$ cat src/rtl/ex_stage.sv
// ex_stage: SPARC-style execute stage with registered EX/MEM payload, branch resolution, icc and Y.
// Optional EX_MUL_EN adds a 32-step shift-add UMUL/SMUL; without it those opcodes retire as NOPs.
module ex_stage #(
    parameter int PC_SIZE   = 32,
    parameter int INST_SIZE = 32
) (
    input  logic                 clk,
    input  logic                 reset,
    input  logic                 in_valid,
    input  logic [PC_SIZE-1:0]   pcplus4,
    input  logic [INST_SIZE-1:0] valA,
    input  logic [INST_SIZE-1:0] valB,
    input  logic                 a,
    input  logic [5:0]           op3,
    input  logic                 i,
    input  logic [12:0]          imm13,
    input  logic [21:0]          disp22,
    input  logic [1:0]           op,
    input  logic [3:0]           cond,
    input  logic [2:0]           op2,
    input  logic [4:0]           rd,
    input  logic [29:0]          disp30,
    output logic                 ex_valid,
    output logic [INST_SIZE-1:0] ex_result,
    output logic [INST_SIZE-1:0] ex_store_data,
    output logic [4:0]           ex_rd,
    output logic                 ex_wr_en,
    output logic                 ex_mem_rd,
    output logic                 ex_mem_wr,
    output logic                 branch_taken,
    output logic [PC_SIZE-1:0]   branch_target,
    output logic                 annul_next,
    output logic                 stall,
    output logic [3:0]           icc,
    output logic [INST_SIZE-1:0] y
);
    localparam int W = INST_SIZE;

    logic                 ex_valid_q, ex_wr_en_q, ex_mem_rd_q, ex_mem_wr_q, branch_taken_q, annul_next_q;
    logic [W-1:0]         ex_result_q, ex_store_data_q, y_q;
    logic [4:0]           ex_rd_q;
    logic [PC_SIZE-1:0]   branch_target_q;
    logic [3:0]           icc_q;

    logic [W-1:0]         op2val, res, y_new, mul_lo, mul_hi;
    logic [W:0]           sum_add, sum_sub;
    logic [PC_SIZE-1:0]   pc_cur, target;
    logic [3:0]           icc_new;
    logic [7:0]           cond_tab;
    logic [4:0]           rd_sel, mul_rd;
    logic                 v, c, cc, wy, known, taken, annul, mrd, mwr, issue, done;

    assign op2val   = i ? {{(W-13){imm13[12]}}, imm13} : valB;
    assign sum_add  = {1'b0, valA} + {1'b0, op2val};
    assign sum_sub  = {1'b0, valA} - {1'b0, op2val};
    assign pc_cur   = pcplus4 - PC_SIZE'(4);
    assign rd_sel   = op == 2'd1 ? 5'd15 : rd;
    // Bicc condition low bits index this table; cond[3] inverts the sense
    assign cond_tab = {icc_q[1], icc_q[3], icc_q[0], icc_q[0] | icc_q[2], icc_q[3] ^ icc_q[1],
                       icc_q[2] | (icc_q[3] ^ icc_q[1]), icc_q[2], 1'b0};
    assign icc_new  = {res[W-1], res == '0, v, c};
    assign y_new    = valA ^ op2val;

    always_comb begin
        res    = sum_add[W-1:0];
        v      = 1'b0;
        c      = 1'b0;
        cc     = 1'b0;
        wy     = 1'b0;
        known  = 1'b0;
        taken  = 1'b0;
        annul  = 1'b0;
        mrd    = 1'b0;
        mwr    = 1'b0;
        target = pc_cur + {{(PC_SIZE-24){disp22[21]}}, disp22, 2'b00};
        case (op)
            2'd0: begin
                taken = op2 == 3'd2 && (cond[3] ^ cond_tab[cond[2:0]]);
                annul = op2 == 3'd2 && a && (!taken || cond == 4'b1000);
                known = op2 == 3'd4;
                res   = W'({disp22, 10'b0});
            end
            2'd1: begin
                res    = W'(pc_cur);
                known  = 1'b1;
                taken  = 1'b1;
                target = pc_cur + PC_SIZE'({disp30, 2'b00});
            end
            2'd2: begin
                known = 1'b1;
                case (op3)
                    6'h00, 6'h10: begin
                        cc = op3[4];
                        v  = (valA[W-1] == op2val[W-1]) && (sum_add[W-1] != valA[W-1]);
                        c  = sum_add[W];
                    end
                    6'h04, 6'h14: begin
                        cc  = op3[4];
                        res = sum_sub[W-1:0];
                        v   = (valA[W-1] != op2val[W-1]) && (sum_sub[W-1] != valA[W-1]);
                        c   = sum_sub[W];
                    end
                    6'h01, 6'h11: begin cc = op3[4]; res = valA & op2val; end
                    6'h02, 6'h12: begin cc = op3[4]; res = valA | op2val; end
                    6'h03: res = valA ^ op2val;
                    6'h25: res = valA << op2val[4:0];
                    6'h26: res = valA >> op2val[4:0];
                    6'h27: res = W'($signed(valA) >>> op2val[4:0]);
                    6'h28: res = y_q;
                    6'h30: begin wy = 1'b1; known = 1'b0; end
                    6'h38: begin
                        res    = W'(pc_cur);
                        taken  = 1'b1;
                        target = PC_SIZE'(sum_add[W-1:0]);
                    end
                    default: known = 1'b0;
                endcase
            end
            default: begin
                mrd   = ~op3[2];
                mwr   = op3[2];
                known = ~op3[2];
            end
        endcase
    end

`ifdef EX_MUL_EN
    typedef enum logic [1:0] {IDLE, BUSY, DONE} state_t;
    state_t            state_q;
    logic [4:0]        cnt_q, mrd_q;
    logic [W-1:0]      ma_q;
    logic [2*W-1:0]    prod_q, prod_fin;
    logic [W:0]        acc;
    logic              neg_q, is_mul;

    assign is_mul   = op == 2'd2 && op3[5:1] == 5'b00101;
    assign acc      = {1'b0, prod_q[2*W-1:W]} + (prod_q[0] ? {1'b0, ma_q} : '0);
    assign prod_fin = neg_q ? -prod_q : prod_q;
    assign {mul_hi, mul_lo} = prod_fin;
    assign mul_rd   = mrd_q;
    // DONE also stalls so the held follower is taken only once the FSM is back in IDLE
    assign stall    = state_q != IDLE;
    assign issue    = in_valid && state_q == IDLE && !is_mul;
    assign done     = state_q == DONE;

    always_ff @(posedge clk) begin
        if (reset) begin
            state_q <= IDLE;
        end else begin
            case (state_q)
                IDLE: if (in_valid && is_mul) begin
                    state_q <= BUSY;
                    cnt_q   <= 5'd0;
                    mrd_q   <= rd;
                    neg_q   <= op3[0] && (valA[W-1] ^ op2val[W-1]);
                    ma_q    <= (op3[0] && valA[W-1]) ? -valA : valA;
                    prod_q  <= {{W{1'b0}}, (op3[0] && op2val[W-1]) ? -op2val : op2val};
                end
                BUSY: begin
                    prod_q <= {acc, prod_q[W-1:1]};
                    cnt_q  <= cnt_q + 5'd1;
                    if (cnt_q == 5'd31) state_q <= DONE;
                end
                default: state_q <= IDLE;
            endcase
        end
    end
`else
    assign stall  = 1'b0;
    assign issue  = in_valid;
    assign done   = 1'b0;
    assign mul_lo = '0;
    assign mul_hi = '0;
    assign mul_rd = '0;
`endif

    always_ff @(posedge clk) begin
        if (reset) begin
            ex_valid_q      <= 1'b0;
            ex_result_q     <= '0;
            ex_store_data_q <= '0;
            ex_rd_q         <= '0;
            ex_wr_en_q      <= 1'b0;
            ex_mem_rd_q     <= 1'b0;
            ex_mem_wr_q     <= 1'b0;
            branch_taken_q  <= 1'b0;
            branch_target_q <= '0;
            annul_next_q    <= 1'b0;
            icc_q           <= '0;
            y_q             <= '0;
        end else begin
            ex_valid_q      <= issue | done;
            ex_result_q     <= done ? mul_lo : res;
            ex_store_data_q <= valB;
            ex_rd_q         <= done ? mul_rd : rd_sel;
            ex_wr_en_q      <= done ? mul_rd != 5'd0 : issue && known && rd_sel != 5'd0;
            ex_mem_rd_q     <= issue & mrd;
            ex_mem_wr_q     <= issue & mwr;
            branch_taken_q  <= issue & taken;
            branch_target_q <= target;
            annul_next_q    <= issue & annul;
            if (issue && cc) icc_q <= icc_new;
            if (issue && wy) y_q <= y_new;
            else if (done) y_q <= mul_hi;
        end
    end

    assign ex_valid      = ex_valid_q;
    assign ex_result     = ex_result_q;
    assign ex_store_data = ex_store_data_q;
    assign ex_rd         = ex_rd_q;
    assign ex_wr_en      = ex_wr_en_q;
    assign ex_mem_rd     = ex_mem_rd_q;
    assign ex_mem_wr     = ex_mem_wr_q;
    assign branch_taken  = branch_taken_q;
    assign branch_target = branch_target_q;
    assign annul_next    = annul_next_q;
    assign icc           = icc_q;
    assign y             = y_q;
endmodule

$ cat config.mk
export PLATFORM = asap7
export DESIGN_NAME = ex_stage
export DESIGN_NICKNAME = d
export VERILOG_FILES = /design/src/rtl/ex_stage.sv
export SDC_FILE = /design/constraint.sdc
export NUM_CORES = 1
export LEC_CHECK = 0
export ABC_AREA = 1
export BUFFER_PORTS_ARGS = -buffer_cell BUFx2_ASAP7_75t_R
export CAP_MARGIN = 10
export CORE_ASPECT_RATIO = 0.9
export CORE_MARGIN = 1
export CORE_UTILIZATION = 44
export CORNER = TC
export CTS_CLUSTER_DIAMETER = 10
export CTS_CLUSTER_SIZE = 25
export DETAILED_ROUTE_END_ITERATION = 12
export PLACE_DENSITY = 0.66
export SLEW_MARGIN = 10
export SYNTH_ARGS = -nofsm -noshare
export SYNTH_HDL_FRONTEND = slang
export SYNTH_SLANG_ARGS = --single-unit
export TNS_END_PERCENT = 20
$ cat constraint.sdc
# times in ps, capacitances in fF
create_clock -name clk -period 620 [get_ports clk]
set_clock_uncertainty 10 [all_clocks]
set_input_delay 31 -clock clk [delete_from_list [all_inputs] [get_ports clk]]
set_output_delay 31 -clock clk [all_outputs]
set_load 2 [all_outputs]
==> results.cfg, run 1 <==
[final_layout]
num-nets-final = 4163
fin_area_um2 = 410.8
drive_gt1_frac = 0.2839
fin_cells = 4235
area_growth_pct = 12.67
fill_cells = 4651
n_antenna_cell = 0

[pwr]
peakVddDrop_v = 0.002142
p_per_area_nw_per_um2 = 3651
p_leak_uw = 0.3352

[setup_path]
r2r_setup_slack_ps = 271
path_class = in2reg
crit_fanout = 62
r2r_cells = 16
rr_endpoint = icc[2]
worstSetupStartpointType = input port
reg2reg_from = y[19]
crit_path_end_kind = flip-flop
crit_required_ps = 670
crit_arrival_ps = 611

[floorplan]
dieArea_um2 = 947.8
die_h_um = 29.31
chipWidth_um = 32.34
start_util = 0.4457
core_area_um2 = 817.9
fp-row-count = 100
num_io_pins = 330

[placement]
hpwl_mm = 11.05
placed_area_um2 = 389.7
io_buffers = 328
dp_cells = 4052
gp_congestion = 0.7184

[synth]
synth-simple-area-share = 0.3489
synth_common_cells = 571 x INVx1, 445 x NAND2x1, 434 x NOR2x1
yosys.area.top_type_share = 0.1273
synth-compound-area-share = 0.3830
synth_xor_area_frac = 0.04103
syn-num-nets = 3751
synth_cells = 3559
synth_cell_types = 47
synth_top_area_cell = AOI21x1
avgSynthCellArea_um2 = 0.1024
synth_comb_area_leader = compound AO/OA/AOI/OAI gates
yosysSeqAreaShare = 0.1144
synth_most_common_cell = INVx1
ys.flop_type = DFFHQNx1
synth_adder_area_share = 0.009119
yosys_register_bits = 143
async_flop_share = 0
synthTopCellsByArea = AOI21x1 13%, DFFHQNx1 11%, OAI21x1 11%
yosys_warnings = 1
synthesis.area_um2 = 364.6

[clock_tree]
cts.clk_slew.worst_paths_ps = 17
cts_setup_buffers = 0
cts_tree = done
clock-root-buffer = BUFx8
postCtsHoldBufs = 151
cts_buffer_depth = 2
cts.repair.resized = 0
cts_inserted_buffers = 17
htreeDepth = 4
clock_latency_ps = 87
clock-sinks = 143

[grt]
grt_start_max_net_pins = 73
grt_pass1_vias = 29130
grt_pass1_wl_mm = 18.36
grt.overflow.total = 0
track_usage = 0.1624

[sta]
hold_viol_final = 0
setup_viol = 0
drv_slew = 0
slew_headroom = 0.2485
tightest_slew_ps = 240.5
rsz0062_at_grt = false
fin_crit_ps = 561.0
post-route-period-util = 0.9049
timing.setup.tns_ps = 0
max_freq_mhz = 1782

[min_path]
whs_path_depth = 5
hold_path_class = in2reg
worst_hold_path.endpoint = ex_store_data[0]
hold_start = valB[0]

[drt]
dr.pass1.iters = 4
finalWirelength_mm = 13.16
drc = 0
detail-route-antenna-nets = 0
vias = 34130
viasPerCell = 8.058
drt_iter0_drc = 689
avgRoutedWirePerCell_um = 3.107

[run_status]
outcome = complete, no violations

[job]
cap_violations = 0
-- power breakdown --
group / switching, uW / internal (uW)
combinational: 504 / 285
sequential: 6.12 / 296
clock: 175 / 233
-- cells in the final DEF (no fill, tap or decap), types with 9 or more instances in the layout --
cell type / count
BUFx16f: 16
OAI22x1: 9
OA21x2: 186
INVx2: 12
AND3x1: 72
OR3x1: 42
NAND2x2: 46
AO21x1: 179
OA22x2: 10
MAJx2: 16
AOI22x1: 41
BUFx2: 478
NOR2x1: 434
NAND3x1: 58
BUFx6f: 17
DFFHQNx1: 143
OR2x2: 23
AOI21x1: 398
OAI21x1: 353
AO22x1: 20
NAND2x1: 445
AOI211x1: 10
NOR3x1: 23
AO32x1: 18
INVx1: 569
BUFx3: 38
AND2x2: 160
XOR2x2: 74
OR4x1: 9
NOR2x2: 9
XNOR2x2: 16
-- state kept, by name, summed over array words and instances, names as in the netlist --
signal,flops
branch_target,32
ex_result,32
ex_store_data,32
y,32
ex_rd,5
icc,4
annul_next,1
branch_taken,1
ex_mem_rd,1
ex_mem_wr,1
ex_valid,1
ex_wr_en,1
-- stage by stage --
stage | worst slack, ps | total power (uW) | hold slack (ps) | utilization
5_1_grt | 73.41 | 1534 | 2.140 | 0.5022
3_5_place_dp | 28.40 | 1069 | 43.59 | 0.4764
3_3_place_gp | 33.54 | 1068 | 43.98 | 0.4764
2_1_floorplan | 52.76 | 926.9 | 23.57 | -
6_report | 58.96 | 1500 | 2.985 | 0.5022
4_1_cts | 107.9 | 1488 | 0.05037 | 0.5022
-- cell families (layout without fill, tap and decap cells) --
kind of cell | Yosys count | after routing
adder cells (fa/ha/maj) | 22 | 22
AND/OR/NAND/NOR | 1338 | 1338
other | 1 | 1
AO/OA/AOI/OAI | 1239 | 1239
flip-flops | 143 | 143
buffers and inverters | 723 | 1148
XOR/XNOR | 93 | 93
-- metal layers --
layer / wire length [um] / vias up / track usage
M7: 29 / - / 0.003109
M6: 74 / 8 / 0.006751
M5: 625 / 36 / 0.04787
M4: 2114 / 525 / 0.07609
M3: 6078 / 3056 / 0.3194
M2: 4238 / 18090 / 0.3456
M1: - / 12420 / -
-- area by class of cell --
type | instances | area, um2 | share of cell area
Multi-Input combinational cell | 2692 | 285.1 | 0.6940
Clock inverter | 13 | 3.907 | 0.009513
Tap cell | 251 | 7.319 | 0.01782
Clock buffer | 19 | 6.182 | 0.01505
Timing Repair Buffer | 534 | 40.85 | 0.09946
Tie cell | 1 | 0.04374 | 0.0001065
Inverter | 582 | 25.68 | 0.06251
Sequential cell | 143 | 41.70 | 0.1015
-- worst max path at each step --
stage,startpoint,end,slack (ps),depth (start not counted)
6_report,i,icc[2],59,20
5_1_grt,i,icc[2],73,22
4_1_cts,i,icc[2],108,22
3_5_place_dp,i,icc[2],28,22
3_3_place_gp,i,icc[2],34,22
2_1_floorplan,i,icc[2],53,25
-- critical path: stages --
cell and delay [ps]:
BUFx2 37, INVx4 38, BUFx3 45, NAND2x2 24, NAND2x2 19, BUFx6f 41, AOI21x1 43, OAI21x1 33
NAND2x1 19, AND2x2 24, OAI21x1 15, INVx1 11, OR4x1 46, AOI21x1 21, NAND2x1 14, NOR2x1 13
NAND2x1 14, NOR2x1 24, NAND3x1 15, AOI21x1 14
(Power assumes the default switching activity.)
==> run 2, diff against run 1 <==
--- a/config.mk
+++ b/config.mk
@@ -8,6 +8,8 @@
 export ABC_AREA = 1
 export BUFFER_PORTS_ARGS = -buffer_cell BUFx2_ASAP7_75t_R
 export CAP_MARGIN = 10
+export CELL_PAD_IN_SITES_DETAIL_PLACEMENT = 0
+export CELL_PAD_IN_SITES_GLOBAL_PLACEMENT = 1
 export CORE_ASPECT_RATIO = 0.9
 export CORE_MARGIN = 1
 export CORE_UTILIZATION = 44
@@ -15,7 +17,7 @@
 export CTS_CLUSTER_DIAMETER = 10
 export CTS_CLUSTER_SIZE = 25
 export DETAILED_ROUTE_END_ITERATION = 12
-export PLACE_DENSITY = 0.66
+export PLACE_DENSITY = 0.82
 export SLEW_MARGIN = 10
 export SYNTH_ARGS = -nofsm -noshare
 export SYNTH_HDL_FRONTEND = slang
==> run 2 against run 1 <==
The run now ends with negative hold slack unresolved. Global-route usage grew 0.23 points. Count of clock-buffer cells in the layout grew 1. Non-clock buffer count grew 30. Design area grew 0.11%. Clock power shrank 5.6%. Utilization grew 0.053 points. Critical path type unchanged. Largest power group unchanged. Highest routed layer is now M6.
==> results.cfg, run 2 (same netlist as run 1, synthesis figures left out) <==
[clock_tree]
htreeDepth = 4
clock_latency_ps = 97
cts.clk_slew.worst_paths_ps = 18
cts_tree = done
clock-root-buffer = BUFx8
cts_buffer_depth = 2
clock-sinks = 143
cts_inserted_buffers = 17
cts_setup_buffers = 0

[setup_path]
r2r_setup_slack_ps = 270
r2r_cells = 14
reg2reg_from = y[21]
cp-startpoint = i
worstSetupStartpointType = input port
crit_path_end_kind = flip-flop
rr_endpoint = icc[2]
crit_required_ps = 678
crit_arrival_ps = 578
critical_path.endpoint = icc[2]
crit_fanout = 62
path_class = in2reg

[grt]
track_usage = 0.1647
grt_start_max_net_pins = 73
grt_pass1_wl_mm = 18.52
grt_pass1_vias = 29100
grt.overflow.total = 0

[final_layout]
fin_area_um2 = 411.2
layout_common_cells = 569 x INVx1, 509 x BUFx2, 445 x NAND2x1
multi_input_area_um2 = 285.1
layout_commonest_cell = INVx1
area_growth_pct = 12.79
drive_gt1_frac = 0.2891
fill_cells = 4780
seqCellArea_um2 = 41.70
n_antenna_cell = 0
num-nets-final = 4193

[placement]
gp_congestion = 0.6893
dpl_worst_slack_ps = 37.67
hpwl_mm = 11.16
placed_area_um2 = 389.6
io_buffers = 328

[sta]
slew_headroom = 0.2508
max_freq_mhz = 1921
setup_viol = 0
fin_crit_ps = 520.5
post-route-period-util = 0.8395
hold_viol_final = 1
tightest_slew_ps = 239.7
timing.setup.tns_ps = 0
drv_slew = 0
fin_ws_ps = 99.52
whs_ps = -0.008646
rsz0062_at_grt = false

[floorplan]
core_area_um2 = 817.9
num_io_pins = 330
start_util = 0.4457
dieArea_um2 = 947.8
chipWidth_um = 32.34
die_h_um = 29.31
fp-row-count = 100

[drt]
viasPerCell = 7.985
avgRoutedWirePerCell_um = 3.134
dr.pass1.iters = 6
routed-wl-m3_mm = 6.325
m2Wirelength_mm = 4.350
finalWirelength_mm = 13.36
vias = 34050
drt_iter0_drc = 659
route.m4.wl_mm = 2.121
detail-route-antenna-nets = 0
drc = 0

[min_path]
hold_path_class = in2reg

[run_status]
failed_checks = negative hold slack
outcome = complete, but fails checks

[pwr]
p_per_area_nw_per_um2 = 3607
peakVddDrop_v = 0.002594
p_leak_uw = 0.3364
power.total_uw = 1483

[job]
cap_violations = 0
-- run 2: cell types whose count changed in the layout (fill, tap and decap cells not counted), sizes merged --
cell / previous run / this run
BUF: 553 / 584
CKINVDC: 11 / 4
INV: 584 / 589
-- run 2: area by class of cell --
cell class	count	share of cell area
Multi-Input combinational cell	2692	0.6933
Timing Repair Buffer	564	0.1048
Sequential cell	143	0.1014
Clock buffer	20	0.01496
Clock inverter	11	0.005212
Inverter	582	0.06244
Tie cell	1	0.0001064
Tap cell	251	0.01780
-- run 2: repair_timing --
| item | 4_1_cts | 5_1_grt |
|---|---|---|
| resized for setup | 0 | 0 |
| hold buffers | 161 | 21 |
| setup endpoints to repair | 0 | 0 |
| endpoints found under the hold margin | 87 | 23 |
-- run 2: per-stage QoR --
step / hold WS (ps) / std cells / util
global placement: 43.15 / 4051 / 0.4764
detailed placement: 43.84 / 4051 / 0.4764
global route: 0.2554 / 4264 / 0.5027
floorplan: 23.57 / 3559 / -
CTS: 0.03915 / 4243 / 0.5009
finish: -0.008646 / 4264 / 0.5027
-- run 2: layer usage --
| layer | GRT usage | up-vias | share of wire |
|---|---|---|---|
| M5 | 0.04181 | 23 | 0.040 |
| M6 | 0 | 0 | 0.0020 |
| M2 | 0.3499 | 18210 | 0.33 |
| M7 | 0 | - | 0 |
| M1 | - | 12480 | - |
| M3 | 0.3319 | 2871 | 0.47 |
| M4 | 0.08015 | 472 | 0.16 |
-- run 2: worst min-delay path by stage --
stage,startpoint,end,cells past startpoint
after floorplan,rd[4],ex_rd[4],1
after global placement,rd[4],ex_rd[4],2
after detailed placement,rd[4],ex_rd[4],2
after CTS,rd[3],ex_rd[3],5
after global routing,disp22[9],ex_result[19],6
final,valB[18],ex_store_data[18],6
-- run 2: where the power goes --
group / leakage, uW / switching (uW) / total [uW] / internal [uW]
sequential: 0.0322 / 6.43 / 303 / 296
combinational: 0.293 / 508 / 796 / 288
clock: 0.0115 / 159 / 385 / 226
total: 0.336 / 673 / 1480 / 810
-- run 2: critical path, cell delays in order --
cell	delay (ps)
BUFx2	39
BUFx3	53
NAND2x1	42
NAND2x2	28
BUFx10	39
AOI21x1	37
OAI21x1	33
NAND2x1	19
AND2x2	25
OAI21x1	12
INVx1	11
OR4x1	44
AOI21x1	21
NAND2x1	15
NOR2x1	13
NAND2x1	14
NOR2x1	23
NAND3x1	15
AOI21x1	13
==> run 3, diff against run 2 <==
--- a/config.mk
+++ b/config.mk
@@ -5,7 +5,7 @@
 export SDC_FILE = /design/constraint.sdc
 export NUM_CORES = 1
 export LEC_CHECK = 0
-export ABC_AREA = 1
+export ABC_AREA = 0
 export BUFFER_PORTS_ARGS = -buffer_cell BUFx2_ASAP7_75t_R
 export CAP_MARGIN = 10
 export CELL_PAD_IN_SITES_DETAIL_PLACEMENT = 0
@@ -17,7 +17,7 @@
 export CTS_CLUSTER_DIAMETER = 10
 export CTS_CLUSTER_SIZE = 25
 export DETAILED_ROUTE_END_ITERATION = 12
-export PLACE_DENSITY = 0.82
+export PLACE_DENSITY = 0.81
 export SLEW_MARGIN = 10
 export SYNTH_ARGS = -nofsm -noshare
 export SYNTH_HDL_FRONTEND = slang
==> constraint.sdc (replaced) <==
# times in ps, capacitances in fF
create_clock -name clk -period 505 [get_ports clk]
set_clock_uncertainty 10 [all_clocks]
set_input_delay 25.25 -clock clk [delete_from_list [all_inputs] [get_ports clk]]
set_output_delay 25.25 -clock clk [all_outputs]
set_load 2 [all_outputs]
==> run 3 against run 2 <==
The flow finishes with violations (negative setup slack). Global-route usage grew 0.91 points. Critical endpoint unchanged. Sequential cell count stayed put. Count of clock-buffer cells in the layout decreased by 1. Utilization increased by 7.9 points. Sequential power up 24%. Cell count is 6.6% higher. Worst hold slack improved by 5.5 ps. Wire length increased by 5.7%. Highest routed layer is now M7. Combinational power up 57%. Via count rose by 12%. Setup slack got worse by 110 ps.
==> results.cfg, run 3 <==
[pwr]
peakVddDrop_v = 0.003086
p_per_area_nw_per_um2 = 4446
p_leak_uw = 0.4433

[floorplan]
num_io_pins = 330
core_area_um2 = 812.1
chipWidth_um = 32.14
fp-row-count = 100
dieArea_um2 = 935.9
die_h_um = 29.12
start_util = 0.4429

[synth]
yosys.area.top_type_share = 0.1159
synthesis.area_um2 = 359.7
synthTopCellsByArea = DFFHQNx1 12%, AO21x1 8.0%, XNOR2x2 7.1%
yosys_warnings = 1
yosysSeqAreaShare = 0.1159
avgSynthCellArea_um2 = 0.1126
synth_cell_types = 50
ys.flop_type = DFFHQNx1
yosys_register_bits = 143
synth_common_cells = 330 x AO21x1, 285 x INVx1, 283 x AND2x2
async_flop_share = 0
synth_top_area_cell = DFFHQNx1
synth_most_common_cell = AO21x1
synth_cells = 3194
syn-num-nets = 3386

[final_layout]
n_antenna_cell = 0
area_growth_pct = 31.46
seqCellArea_um2 = 41.70
postLayoutCoreUtil = 0.5822
num-nets-final = 4475
multi_input_area_um2 = 284.8
layout_commonest_cell = BUFx3
fill_cells = 4588
layout_common_cells = 772 x BUFx3, 490 x BUFx2, 325 x AO21x1
fin_cells = 4546
drive_gt1_frac = 0.5988

[drt]
drt_iter0_drc = 984
vias = 38240
drc = 0
avgRoutedWirePerCell_um = 3.107
viasPerCell = 8.412
finalWirelength_mm = 14.13
dr.pass1.iters = 4
detail-route-antenna-nets = 0

[sta]
rsz0062_at_grt = true
setup_viol = 2
slew_headroom = 0.2041
max_freq_mhz = 1946
fin_crit_ps = 514.0
tightest_slew_ps = 254.7
fin_ws_ps = -8.989
post-route-period-util = 1.018
drv_slew = 0
hold_viol_final = 0

[clock_tree]
clock-root-buffer = BUFx8
clock-sinks = 143
cts_inserted_buffers = 17
cts_buffer_depth = 2
cts.clk_slew.worst_paths_ps = 15
cts_tree = done
htreeDepth = 4
clock_latency_ps = 86

[job]
cap_violations = 0

[min_path]
hold_path_class = in2reg

[placement]
io_buffers = 328
dp_cells = 4321
hpwl_mm = 11.65
gp_congestion = 0.7061
dpl_worst_slack_ps = -110.8

[grt]
grt_start_max_net_pins = 85
track_usage = 0.1738
grt_pass1_vias = 32760
grt.overflow.total = 0
grt_pass1_wl_mm = 19.79

[setup_path]
worstSetupStartpointType = input port
crit_fanout = 20
crit_required_ps = 560
crit_path_end_kind = flip-flop
path_class = in2reg
crit_arrival_ps = 568

[run_status]
failed_checks = negative setup slack
outcome = complete, but fails checks
-- run 3: changes by cell type after synthesis, moves of 196 or more --
cell | previous run | this run
NOR2x1 | 434 | 81
AOI21x1 | 398 | 67
OA211x2 | 7 | 203
INVx1 | 571 | 285
OAI21x1 | 353 | 57
NAND2x1 | 445 | 125
-- run 3: area by class of cell --
| class | instances | share of cell area |
|---|---|---|
| sequential | 143 | 0.08819 |
| multi-input combinational | 2478 | 0.6023 |
| timing repair buffer | 1357 | 0.2497 |
| tie | 1 | 0.00009251 |
| clock buffer | 19 | 0.01307 |
| tap | 251 | 0.01548 |
| inverter | 285 | 0.02652 |
| clock inverter | 12 | 0.004656 |
-- run 3: repair_timing --
action,in CTS,in global routing
cloned,0,4
gates resized for setup,22,31
setup buffers,3,20
setup endpoints to repair,4,5
hold endpoints to repair,56,0
hold buffers,167,0
pin swaps,20,31
-- run 3: path summary, 6_finish.rpt --
| kind | slack, ps | from | depth (start not counted) | end |
|---|---|---|---|---|
| setup / recovery | -9 | i | 18 | icc[2] |
| hold / removal | 6 | valB[15] | 5 | ex_store_data[15] |
| setup reg to reg | 2 | y[9] | 12 | icc[2] |
| hold reg to reg | 70 | icc[2] | 2 | icc[2] |
-- run 3: per-stage QoR --
step | instance area, um2 | setup TNS, ps | total power, uW | hold WS (ps)
2_1_floorplan | 361.1 | -673.5 | 1169 | 17.10
3_3_place_gp | 447.5 | -1289 | 1569 | 34.42
3_5_place_dp | 447.5 | -1369 | 1573 | 35.66
4_1_cts | 469.2 | -0.3350 | 2069 | 0.3570
5_1_grt | 472.8 | -17.07 | 2143 | 2.195
6_report | 472.8 | -12.77 | 2102 | 5.530
-- run 3: metal layers --
layer / GRT usage / share of wire / wire length (um)
M2: 0.3760 / 0.31 / 4442
M3: 0.3452 / 0.47 / 6615
M4: 0.07366 / 0.17 / 2365
M5: 0.05415 / 0.047 / 666
M7: 0 / 0.00042 / 6
M6: 0.0001312 / 0.0020 / 28
-- run 3: worst max-delay path: stages --
cell     delay [ps]
BUFx6f           18
NAND2x2          15
OAI21x1          18
BUFx6f           26
BUFx12f          23
BUFx12f          23
AO21x1           27
AND2x2           23
OA21x2           23
AO21x1           28
OA211x2          35
OR5x1            50
AO21x1           27
OR5x1            53
OR4x1            46
OR4x1            43
OR4x1            42
NAND2x1          12
-- run 3: logic make-up (layout without fill, tap and decap cells) --
kind of cell | count (synthesis) | count (layout) | share of synthesized area
other cells | 1 | 1 | 0.0001216
simple gates | 974 | 974 | 0.2497
compound gates | 1194 | 1194 | 0.4077
flops | 143 | 143 | 0.1159
fa+ha+maj | 86 | 86 | 0.03259
xor+xnor | 224 | 224 | 0.1000
buf+inv | 572 | 1673 | 0.09388
-- run 3: where the power goes --
| group | switching, uW | internal, uW | total (uW) |
|---|---|---|---|
| Combinational | 585 | 664 | 1250 |
| Sequential | 8.72 | 367 | 375 |
| Clock | 198 | 280 | 478 |
